==> config.mk <==
export PLATFORM = asap7
export DESIGN_NAME = jk_register
export DESIGN_NICKNAME = d
export VERILOG_FILES = /design/src/rtl/jk_register.sv
export SDC_FILE = /design/constraint.sdc
export NUM_CORES = 1
export LEC_CHECK = 0
export BUFFER_PORTS_ARGS = -buffer_cell BUFx4_ASAP7_75t_R
export CORE_MARGIN = 2
export CORE_UTILIZATION = 40
export CORNER = BC
export DETAILED_ROUTE_END_ITERATION = 10
export HOLD_SLACK_MARGIN = 8.0
export MAX_ROUTING_LAYER = M5
export PLACE_DENSITY = 0.67
export RECOVER_POWER = 25
export SYNTH_ARGS = -nofsm -noshare
export SYNTH_HDL_FRONTEND = slang
export SYNTH_SLANG_ARGS = --single-unit
==> constraint.sdc <==
# times in ps, capacitances in fF
create_clock -name clk -period 250 [get_ports clk]
set_input_delay 37.5 -clock clk [delete_from_list [all_inputs] [get_ports clk]]
set_output_delay 37.5 -clock clk [all_outputs]
set_load 1 [all_outputs]
==> src/rtl/jk_register.sv <==
// jk_register: a bank of WIDTH JK flip-flops with extra operations.
// The extra operations are parallel load, shift-left and hold.
// It also has a registered complement output, a one-cycle "changed" pulse,
// and a saturating count of edges that altered the state.

module jk_register #(
    parameter int              WIDTH     = 8,
    parameter logic [WIDTH-1:0] RESET_VAL = '0
) (
    input  logic             clk,
    input  logic             _reset,
    input  logic             en,
    input  logic [1:0]       mode,
    input  logic [WIDTH-1:0] j,
    input  logic [WIDTH-1:0] k,
    input  logic [WIDTH-1:0] d,
    input  logic             sin,
    input  logic             cnt_clr,
    output logic [WIDTH-1:0] q,
    output logic [WIDTH-1:0] _q,
    output logic             sout,
    output logic             changed,
    output logic [7:0]       chg_cnt
);

    typedef enum logic [1:0] {
        MODE_JK   = 2'b00,
        MODE_LOAD = 2'b01,
        MODE_SHL  = 2'b10,
        MODE_HOLD = 2'b11
    } mode_t;

    logic [WIDTH-1:0] q_next;
    logic [WIDTH-1:0] q_shift;
    logic             is_change;

    // A single-bit register shifts straight from sin.
    // Wider registers shift one bit left and take sin into the LSB.
    generate
        if (WIDTH == 1) begin : g_shift_one
            assign q_shift = sin;
        end else begin : g_shift_wide
            assign q_shift = {q[WIDTH-2:0], sin};
        end
    endgenerate

    // Select the next state. A low enable holds q; otherwise mode picks the operation.
    always_comb begin
        q_next = q;
        if (en) begin
            case (mode_t'(mode))
                MODE_JK:   q_next = (j & ~q) | (~k & q);
                MODE_LOAD: q_next = d;
                MODE_SHL:  q_next = q_shift;
                MODE_HOLD: q_next = q;
                default:   q_next = q;
            endcase
        end
    end

    assign is_change = (q_next != q);
    assign sout      = q[WIDTH-1];

    // State, complement, change pulse and change counter all update together.
    // The clear takes effect whether or not the register is enabled,
    // but a change on the same edge is still counted.
    always_ff @(posedge clk or negedge _reset) begin
        if (!_reset) begin
            q       <= RESET_VAL;
            _q      <= ~RESET_VAL;
            changed <= 1'b0;
            chg_cnt <= 8'd0;
        end else begin
            q       <= q_next;
            _q      <= ~q_next;
            changed <= is_change;
            if (cnt_clr) begin
                chg_cnt <= is_change ? 8'd1 : 8'd0;
            end else if (is_change && (chg_cnt != 8'd255)) begin
                chg_cnt <= chg_cnt + 8'd1;
            end
        end
    end

endmodule

=== After elaboration in Yosys (flattened, before gate mapping) ===
Cells that the tools add are included.

* Register bits after elaboration: 25
* Output and inout port bits: 26

* $add $sub $neg: 1
* Eq/ne operators: 5
* Muxes and demuxes: 5
* Bitwise operators: 6
* Reduce and logical (&&, ||, !) cells: 3

{| class="wikitable"
|+ Operators with widths
! operator !! number
|-
| $pmux 8 s4 || 1
|-
| $mux 8 || 3
|-
| $not 8->8 || 3
|-
| $and 8x8->8 || 2
|-
| $add 8x1->8 const B || 1
|-
| $ne 8x8->1 || 1
|-
| $ne 8x8->1 const B || 1
|-
| $or 8x8->8 || 1
|-
| $eq 2x2->1 const B || 2
|-
| $eq 2x1->1 const B || 1
|-
| $logic_not 2->1 || 1
|-
| $reduce_bool 2->1 || 1
|-
| $logic_and 1x1->1 || 1
|-
| $mux 1 || 1
|}

=== Depth between registers and ports, before layout ===
Gate-level depths: netlist of the first run.

* Word-level depth: 9
* Gate-level depth with buffers: 11
* Gate-level depth less buffers: 9

=== Worst setup path before layout of the first run ===
OpenSTA, ideal clock, no wires.

* Path kind: register to register
* From: register q[1]
* To: register chg_cnt[5]
* Setup time: 14.9 ps
* Arrival: 232.7 ps
* Data required time: 235.1 ps
* Slack: 2.4 ps
* Cell stages (with the launch flop): 10
* Path through: DFFASRHQNx1 > INVx1 > OA211x2 > OA211x2 > OR4x1 > OR5x1 > NOR2x1 > BUFx6f > OR3x1 > AND3x1

* Cells in the longest elaborated chain, start to end: 8
* Elaborated cells between the ends (all ways): 9

{| class="wikitable"
|+ Ends and longest elaborated chain
! item !! line !! text
|-
| start: declaration || 19 || <nowiki>output logic [WIDTH-1:0] q,</nowiki>
|-
| start signal: assignment || 74 || <nowiki>q <= q_next;</nowiki>
|-
| $not 8->8 || 52 || <nowiki>MODE_JK: q_next = (j & ~q) | (~k & q);</nowiki>
|-
| $and 8x8->8 || 52 ||
|-
| $or 8x8->8 || 52 ||
|-
| $pmux 8 s4 || 51 || <nowiki>case (mode_t'(mode))</nowiki>
|-
| $mux 8 || 50 || <nowiki>if (en) begin</nowiki>
|-
| $ne 8x8->1 (*) || 61 || <nowiki>assign is_change = (q_next != q);</nowiki>
|-
| $logic_and 1x1->1 (*) || 79 || <nowiki>end else if (is_change && (chg_cnt != 8'd255)) begin</nowiki>
|-
| $reduce_bool 2->1 (no line) (*) || n/a ||
|-
| end signal: assignment || 78 || <nowiki>chg_cnt <= is_change ? 8'd1 : 8'd0;</nowiki>
|-
| end signal: assignment || 80 || <nowiki>chg_cnt <= chg_cnt + 8'd1;</nowiki>
|-
| end: declaration || 23 || <nowiki>output logic [7:0] chg_cnt</nowiki>
|}

Every way passes the cells marked *; elsewhere a longest branch is shown, timed or not.
A chain may end at the register's enable or synchronous reset.

=== Worst setup path in the final report of the first run ===
* From: register q[6]
* To: register chg_cnt[4]

Same word-level chain as after synthesis.

==> results of run 1 <==
registers in the layout, summed over array words and instances (netlist names):
register  cells
changed       1
q             8
_q            8
chg_cnt       8
power breakdown:
group          total [mW]  switching, mW  internal, mW  leakage [nW]
Combinational       0.244          0.103         0.141          17.0
Sequential          0.166         0.0160         0.150          2.87
Clock              0.0909         0.0471        0.0437         0.359
Total               0.502          0.166         0.335          20.3
per-stage QoR:
step / util, % / instance area, sq um / cells / TNS, ps / worst slack (ps)
detailed placement: 59.8 / 35.7 / 359 / -61.8 / -13.0
global route: 61.1 / 36.4 / 367 / 0 / 0.615
global placement: 59.8 / 35.7 / 359 / -41.5 / -10.1
finish: 61.1 / 36.4 / 367 / 0 / 7.00
floorplan: - / 26.5 / 227 / 0 / 2.41
CTS: 60.8 / 36.3 / 365 / 0 / 3.82
metal layers:
metal	vias up	track usage [%]	part of all wire [%]
M1	860	-	-
M2	1117	10.7	38
M3	116	9.13	44
M4	29	2.64	11
M5	0	2.19	6.3
M6	0	-	0
M7	-	-	0
worst register-to-register path, delay by kind of cell, from the launching register on:
| kind | cells | stage delay, ps |
|---|---|---|
| AO/OA/AOI/OAI | 1 | 16 |
| flip-flops | 1 | 60 |
| AND/OR/NAND/NOR | 7 | 116 |
| buffers and inverters | 2 | 39 |
repair_timing:
item                                    4_1_cts  5_1_grt
endpoints found under the setup margin        0        2
endpoints found under the hold margin        18        0
setup buffers                                 0        2
resized for setup                             0        1
hold buffers                                  2        0
final cells by class:
type                    count  share of cell area [%]
well taps                  56                    4.48
clock buffers               4                    1.24
inverters                  43                    5.32
tie cells                  25                    3.00
flip-flops and latches     25                    26.0
multi-input cells         126                    36.1
repair buffers             88                    23.9
final timing paths:
| path | startpoint | to | cells past startpoint |
|---|---|---|---|
| min | cnt_clr | chg_cnt[6] | 3 |
| min reg2reg | chg_cnt[7] | chg_cnt[6] | 1 |
| min in group asynchronous | _reset | chg_cnt[4] | 2 |
| max reg2reg | q[6] | chg_cnt[4] | 10 |
| max | q[6] | chg_cnt[4] | 10 |
| max in group asynchronous | _reset | _q[0] | 2 |
logic make-up after synthesis:
group | Yosys count
AND/OR/NAND/NOR | 76
flip-flops | 25
XOR/XNOR | 1
other | 1
AO/OA/AOI/OAI | 49
buffers and inverters | 51
synthesized netlist by cell type, types with 2 or more instances:
| cell type | n | area, sq um |
|---|---|---|
| BUFx4f | 2 | 0.233 |
| BUFx2 | 2 | 0.146 |
| AOI21x1 | 4 | 0.467 |
| OR4x1 | 3 | 0.306 |
| INVx1 | 41 | 1.79 |
| NAND2x1 | 12 | 1.05 |
| BUFx6f | 3 | 0.437 |
| AND3x1 | 14 | 1.22 |
| AOI211x1 | 3 | 0.525 |
| AO31x2 | 3 | 0.700 |
| OR2x2 | 9 | 0.787 |
| AO21x1 | 7 | 0.612 |
| NAND3x1 | 2 | 0.321 |
| AO22x1 | 3 | 0.394 |
| OA211x2 | 7 | 0.816 |
| DFFASRHQNx1 | 25 | 9.48 |
| AND2x2 | 7 | 0.612 |
| OR3x1 | 15 | 1.31 |
| AND4x1 | 3 | 0.306 |
| NOR2x1 | 9 | 0.787 |
| OA21x2 | 13 | 1.33 |
| OAI21x1 | 6 | 0.700 |
| AOI22x1 | 2 | 0.292 |
==> reports/metrics.csv, run 1 <==
metric;value;unit
biggest cell delay along the critical path;60;ps
ratio of cells with drive above 1 in the final layout;43.4;%
drt via density;5.78;
worst endpoint required time;275;ps
Initial DRC Count;64;
xor/xnor share of the synthesized area;0.686;%
Total GRT Usage;6.53;%
synth unique cells;31;
Leak Pwr;20.3;nW
Starting Density;42.8;%
Detailed Route WL;590;um
CTS tree;done;
Max clock buf depth;2;
critical-path cell list;INVx1, NAND2x1, AO31x2, AND3x1, OR4x1, OR4x1, NOR2x1, BUFx6f, OR3x1, AND3x1;
Max Clk Rate;4120;MHz
Hold/Removal Path Class;primary input to flop;
M3 wire len;261;um
clk sinks;25;
Adder-Cell Fraction of Synth Area;0;%
final setup vio count;0;
die width;12.0;um
vias in the first global route;2056;
GP Congestion;0.616;
H-tree lvl count;1;
first-pass GRT wire length;961;um
outcome;finished, final reports clean;
Core ar.;59.6;sq um
# port buffers;56;
largest net degree at the start of global routing;26;
max-slew violations;0;
Pwr per Cell Area;13800;nW/um^2
register area share after synthesis;37.2;%
Slew @ Worst Pin;90.4;ps
post-synthesis simple-gate area fraction;27.4;%
commonest cells after routing, fill and taps aside;55 x BUFx4, 40 x INVx1, 26 x BUFx3;
Mapped Area;25.5;sq um
die height;12.0;um
routed length on M4;64;um
die area;144;sq um
clk_skew;3.42;ps
Yosys reg bits;25;
via count;2122;
Layout Nets;343;
wl on M2;227;um
post-synthesis compound-gate area fraction;23.5;%
VDD IR max;3.18;mV
CP Max Fanout;10;
area occupied by multi-input gates;13.1;sq um
IO Count;57;
Syn Area/Cell;0.126;sq um
Synth Flop Type;DFFASRHQNx1;
R2R Setup Slk;7;ps
WHS;18.7;ps
DP HPWL;506;um
# diodes;0;
Worst setup SP type;flop;
final global-route overflow total;0;
Root Buffer;BUFx2;
DRC Markers;0;
headroom to the max-slew limit;71.7;%
Tmin final;243;ps
row count;28;
largest family of logic cells by synthesized area;simple AND/OR/NAND/NOR gates;
Syn Inst Count;203;
Clock Latency Late Sink;38;ps
final hold viol count;0;
unrepaired setup endpoints after global routing;no;
Arr. time, crit path;268;ps
Worst Path Buf+Inv;2;
CP max-delay cell;DFFASRHQNx1;
Async SR Flop Fraction;100;%
most common cell after layout, fill and taps aside;BUFx4;
Post-DRT Antenna Nets;0;
critical path class;flop to flop;
mean routed wirelength per cell;1.61;um
fillers;337;
drt pass-1 iters;2;
Final Total Pwr;502;uW
area delta synth->final;42.9;%
total of max-cap violations;0;
Worst path top cell family by delay;simple AND/OR/NAND/NOR gates;
Worst setup EP type;flop;
CTS buffer count;3;
clock-pin slew on the worst setup and hold paths;32;ps
Sequential Area;9.48;sq um
YS warnings;1;
Final Cycle Share;97.2;%
Power figures use the tool's default switching activity.
==> run 2: changes to the inputs <==
- CTS_CLUSTER_SIZE: not set -> 14
- SETUP_SLACK_MARGIN: not set -> 30.0
==> reports/metrics.csv, run 2 (synthesized netlist as in run 1, its figures left out) <==
metric;value;unit;change
CP Max Fanout;5;;-5
CP max-delay cell;DFFASRHQNx1;;
Max clock buf depth;2;;unchanged
Starting Density;42.8;%;unchanged
Sequential Area;9.48;sq um;unchanged
Leak Pwr;21.3;nW;+4.9%
vias in the first global route;2107;;+2.5%
area delta synth->final;47.2;%;
max-slew violations;0;;unchanged
drt via density;5.99;;+3.5%
Max Clk Rate;4120;MHz;+0.23%
clk sinks;25;;unchanged
clk_skew;3.51;ps;+0.0900 ps
final hold viol count;0;;unchanged
worst endpoint required time;275;ps;about the same
Worst setup EP type;flop;;
Post-DRT Antenna Nets;0;;unchanged
routed length on M4;64;um;unchanged
row count;28;;unchanged
ratio of cells with drive above 1 in the final layout;46.4;%;+3.0 points
R2R Setup Slk;8;ps;about the same
clock-pin slew on the worst setup and hold paths;32;ps;about the same
die area;144;sq um;unchanged
IO Count;57;;unchanged
die width;12.0;um;unchanged
headroom to the max-slew limit;69.5;%;-2.2 points
drt pass-1 iters;3;;+1
Initial DRC Count;41;;-36%
CTS buffer count;3;;unchanged
Arr. time, crit path;267;ps;about the same
Worst setup SP type;flop;;
via count;2269;;+6.9%
Root Buffer;BUFx2;;
# diodes;0;;unchanged
WHS;17.3;ps;-1.46 ps
Worst path top cell family by delay;simple AND/OR/NAND/NOR gates;;
Worst Path Buf+Inv;2;;unchanged
Core ar.;59.6;sq um;unchanged
final setup vio count;0;;unchanged
CTS tree;done;;
commonest cells after routing, fill and taps aside;55 x BUFx4, 38 x INVx1, 36 x BUFx3;;
first-pass GRT wire length;995;um;+3.5%
TNS Setup;0;ps;unchanged
Final Cycle Share;97.0;%;-0.22 points
DRC Markers;0;;unchanged
total of max-cap violations;0;;unchanged
Tmin final;242;ps;-0.556 ps
Layout Nets;355;;+3.5%
Final Cell Area;37.5;sq um;+3.0%
# port buffers;56;;unchanged
Detailed Route WL;632;um;+7.1%
Clock Latency Late Sink;37;ps;about the same
H-tree lvl count;1;;unchanged
Post-DP Area;36.2;sq um;+1.4%
final core area utilization;62.9;%;+1.8 points
GP Congestion;0.605;;-1.8%
largest net degree at the start of global routing;26;;unchanged
Slew @ Worst Pin;97.5;ps;+7.09 ps
M3 wire len;300;um;+15%
area occupied by multi-input gates;13.3;sq um;+0.89%
outcome;finished, final reports clean;;
Non-Filler Instances;379;;+3.3%
fillers;344;;+2.1%
final global-route overflow total;0;;unchanged
DP Cell Count;363;;+1.1%
Pwr per Cell Area;13200;nW/um^2;-4.0%
Top Registers;_q: 8 flops, chg_cnt: 8 flops, q: 8 flops;;
die height;12.0;um;unchanged
critical-path cell list;NAND2x1, OA21x2, OA21x2, AND4x1, OR4x1, OR4x1, NOR2x1, BUFx6f, BUFx6f, OAI21x1, AND3x1;;
most common cell after layout, fill and taps aside;BUFx4;;
Total GRT Usage;6.71;%;+0.19 points
wl on M2;230;um;+1.3%
unrepaired setup endpoints after global routing;yes;;
biggest cell delay along the critical path;62;ps;+2 ps
critical path class;flop to flop;;
VDD IR max;3.43;mV;+7.9%
DP HPWL;516;um;+1.9%
Hold/Removal Path Class;primary input to asynchronous set/reset pin;;
mean routed wirelength per cell;1.67;um;+3.7%
==> run 2: final cells by class <==
cell class              instances  area share [%]
multi-input cells             126            35.3
repair buffers                100            26.1
flip-flops and latches         25            25.3
inverters                      43            5.29
well taps                      56            4.35
tie cells                      25            2.91
clock buffers                   4           0.777
==> run 2: report_power, final <==
part	total [mW]	leakage (nW)	internal, mW	switching (mW)
logic	0.263	18.2	0.154	0.109
clock network	0.0674	0.174	0.0216	0.0458
registers	0.165	2.87	0.150	0.0146
total	0.496	21.3	0.326	0.170
==> run 2: worst paths after layout <==
path | start | to | cells past startpoint
min reg2reg | chg_cnt[7] | chg_cnt[6] | 1
max reg2reg | q[3] | chg_cnt[5] | 11
max in group asynchronous | _reset | _q[3] | 2
max | q[3] | chg_cnt[5] | 11
min | _reset | q[0] | 2
min in group clk | cnt_clr | chg_cnt[6] | 3
==> run 2: per-layer routing <==
metal	vias to the layer above	GRT usage [%]	share of wire, %
M1	885	-	-
M2	1206	10.5	36
M3	145	10.2	47
M4	33	2.27	10
M5	0	2.24	5.9
M6	0	-	0
M7	-	-	0
==> run 2: through the flow <==
step                      setup WS [ps]  power, mW
after floorplan                    8.21      0.309
after global placement            -10.8      0.414
after detailed placement          -13.0      0.415
after CTS                          9.72      0.495
after global routing               3.16      0.514
final                              7.55      0.496
==> run 2: worst reg2reg max path, stage by stage, from the launching register on <==
cell,delay [ps]
DFFASRHQNx1,62
NAND2x1,14
OA21x2,17
OA21x2,18
AND4x1,23
OR4x1,13
OR4x1,15
NOR2x1,13
BUFx6f,17
BUFx6f,13
OAI21x1,8
AND3x1,18
==> run 2: timing repair <==
action / 4_1_cts / 5_1_grt
pin swaps: 8 / 5
gates cloned: 1 / 0
hold buffers: 2 / 0
setup endpoints to repair: 9 / 9
setup buffers: 7 / 2
hold endpoints to repair: 13 / 0
resized for setup: 1 / 2
==> run 3: changes to the inputs <==
- HOLD_SLACK_MARGIN: 8.0 -> 3.0
- PLACE_DENSITY: 0.67 -> 0.75
==> reports/metrics.csv, run 3 (synthesized netlist as in run 1, its figures left out) <==
metric;value;unit;change
via count;2186;;-3.7%
IO Count;57;;unchanged
max-slew violations;0;;unchanged
CTS tree;done;;
R2R cell count;10;;-1
vias in the first global route;2034;;-3.5%
Initial DRC Count;57;;+39%
R2R Setup Slk;9;ps;+2 ps
Max Clk Rate;4150;MHz;+0.66%
CP Max Fanout;3;;-2
crit path to;chg_cnt[2];;
headroom to the max-slew limit;71.9;%;+2.4 points
Clock Latency Late Sink;37;ps;about the same
Root Buffer;BUFx2;;
drt via density;5.78;;-3.4%
Place WS;-18.9;ps;-5.86 ps
crit-path most repeated cell;OA21x2;;
critical path class;flop to flop;;
area delta synth->final;47.0;%;
Post-DRT Antenna Nets;0;;unchanged
Worst setup EP type;flop;;
commonest cells after routing, fill and taps aside;55 x BUFx4, 38 x BUFx3, 37 x INVx1;;
Top Registers;_q: 8 flops, chg_cnt: 8 flops, q: 8 flops;;
outcome;finished, final reports clean;;
final core area utilization;62.9;%;-0.073 points
Final Total Pwr;493;uW;-0.60%
CP max-delay cell;DFFASRHQNx1;;
Max clock buf depth;2;;unchanged
H-tree lvl count;1;;unchanged
critical path startpoint;q[0];;
mean routed wirelength per cell;1.61;um;-3.4%
fin worst setup slack;9.13;ps;+1.58 ps
DP HPWL;513;um;-0.54%
biggest cell delay along the critical path;48;ps;-14 ps
die area;144;sq um;unchanged
routed length on M4;74;um;+16%
R2R Path End;chg_cnt[2];;
row count;28;;unchanged
largest net degree at the start of global routing;26;;unchanged
Stages on worst setup path;10;;-1
# port buffers;56;;unchanged
Detailed Route WL;609;um;-3.6%
wl on M2;233;um;+1.3%
final hold viol count;0;;unchanged
DP Cell Count;363;;unchanged
GP Congestion;0.613;;+1.3%
clk_skew;2.93;ps;-0.576 ps
Final Cycle Share;96.3;%;-0.63 points
Total GRT Usage;6.57;%;-0.14 points
final setup vio count;0;;unchanged
ratio of cells with drive above 1 in the final layout;46.9;%;+0.45 points
Slew @ Worst Pin;89.8;ps;-7.69 ps
Worst Path Buf+Inv;2;;unchanged
Worst setup SP type;flop;;
Starting Density;42.8;%;unchanged
clk sinks;25;;unchanged
CTS buffer count;3;;unchanged
clock-pin slew on the worst setup and hold paths;31;ps;about the same
most common cell after layout, fill and taps aside;BUFx4;;
Arr. time, crit path;278;ps;+11 ps
Layout Nets;354;;-0.28%
critical-path cell list;INVx1, AND2x2, OA21x2, BUFx6f, NOR3x1, OR4x1, OR5x1, OA21x2, AO21x1, OA211x2;;
die height;12.0;um;unchanged
DRC Markers;0;;unchanged
die width;12.0;um;unchanged
total of max-cap violations;0;;unchanged
drt pass-1 iters;3;;unchanged
first-pass GRT wire length;970;um;-2.5%
Tmin final;241;ps;-1.58 ps
VDD IR max;3.48;mV;+1.2%
Core ar.;59.6;sq um;unchanged
worst endpoint required time;287;ps;+12 ps
worst r2r src;q[0];;
Non-Filler Instances;378;;-0.26%
Leak Pwr;21.2;nW;about the same
Worst path top cell family by delay;simple AND/OR/NAND/NOR gates;;
final global-route overflow total;0;;unchanged
M3 wire len;268;um;-11%
Hold/Removal Path Class;primary input to flop;;
unrepaired setup endpoints after global routing;yes;;
Pwr per Cell Area;13200;nW/um^2;-0.48%
# diodes;0;;unchanged
-- run 3: area by class of cell --
class | instances | area (sq um)
multi-input combinational | 126 | 13.3
tap | 56 | 1.63
sequential | 25 | 9.48
inverter | 43 | 2.00
fill | 334 | 22.1
tie | 25 | 1.09
timing repair buffer | 99 | 9.67
clock buffer | 4 | 0.292
-- run 3: how the worst min path moves through the flow --
stage | from | end | slack, ps | cells after the start
finish | cnt_clr | chg_cnt[6] | 8 | 2
detailed placement | _reset | chg_cnt[6] | 48 | 1
global route | cnt_clr | chg_cnt[6] | 6 | 2
global placement | _reset | chg_cnt[6] | 47 | 1
CTS | _reset | chg_cnt[6] | 5 | 1
floorplan | _reset | _q[0] | 12 | 0
-- run 3: metrics by stage --
step | hold WS [ps] | TNS [ps] | cell area (sq um)
2_1_floorplan | 11.7 | 0 | 26.7
3_3_place_gp | 47.2 | -72.2 | 36.2
3_5_place_dp | 47.6 | -98.0 | 36.2
4_1_cts | 4.91 | 0 | 37.0
5_1_grt | 6.32 | 0 | 37.5
6_report | 8.46 | 0 | 37.5
-- run 3: timing repair --
| item | CTS | global route |
|---|---|---|
| setup buffers | 6 | 4 |
| pin swaps | 9 | 11 |
| hold endpoints to repair | 0 | 2 |
| hold buffers | 0 | 1 |
| cloned | 0 | 0 |
| resized for setup | 1 | 2 |
| setup endpoints to repair | 9 | 9 |
-- run 3: where the power goes --
group,total (mW),switching (mW),internal (mW),leakage [nW]
combinational,0.260,0.108,0.152,18.2
sequential,0.167,0.0163,0.150,2.87
clock,0.0662,0.0446,0.0215,0.174
total,0.493,0.169,0.324,21.2
-- run 3: metal layers --
layer | GRT usage [%] | part of all wire (%)
M2 | 11.1 | 38
M3 | 9.13 | 44
M4 | 2.64 | 12
M5 | 1.97 | 5.4
M6 | - | 0
M7 | - | 0
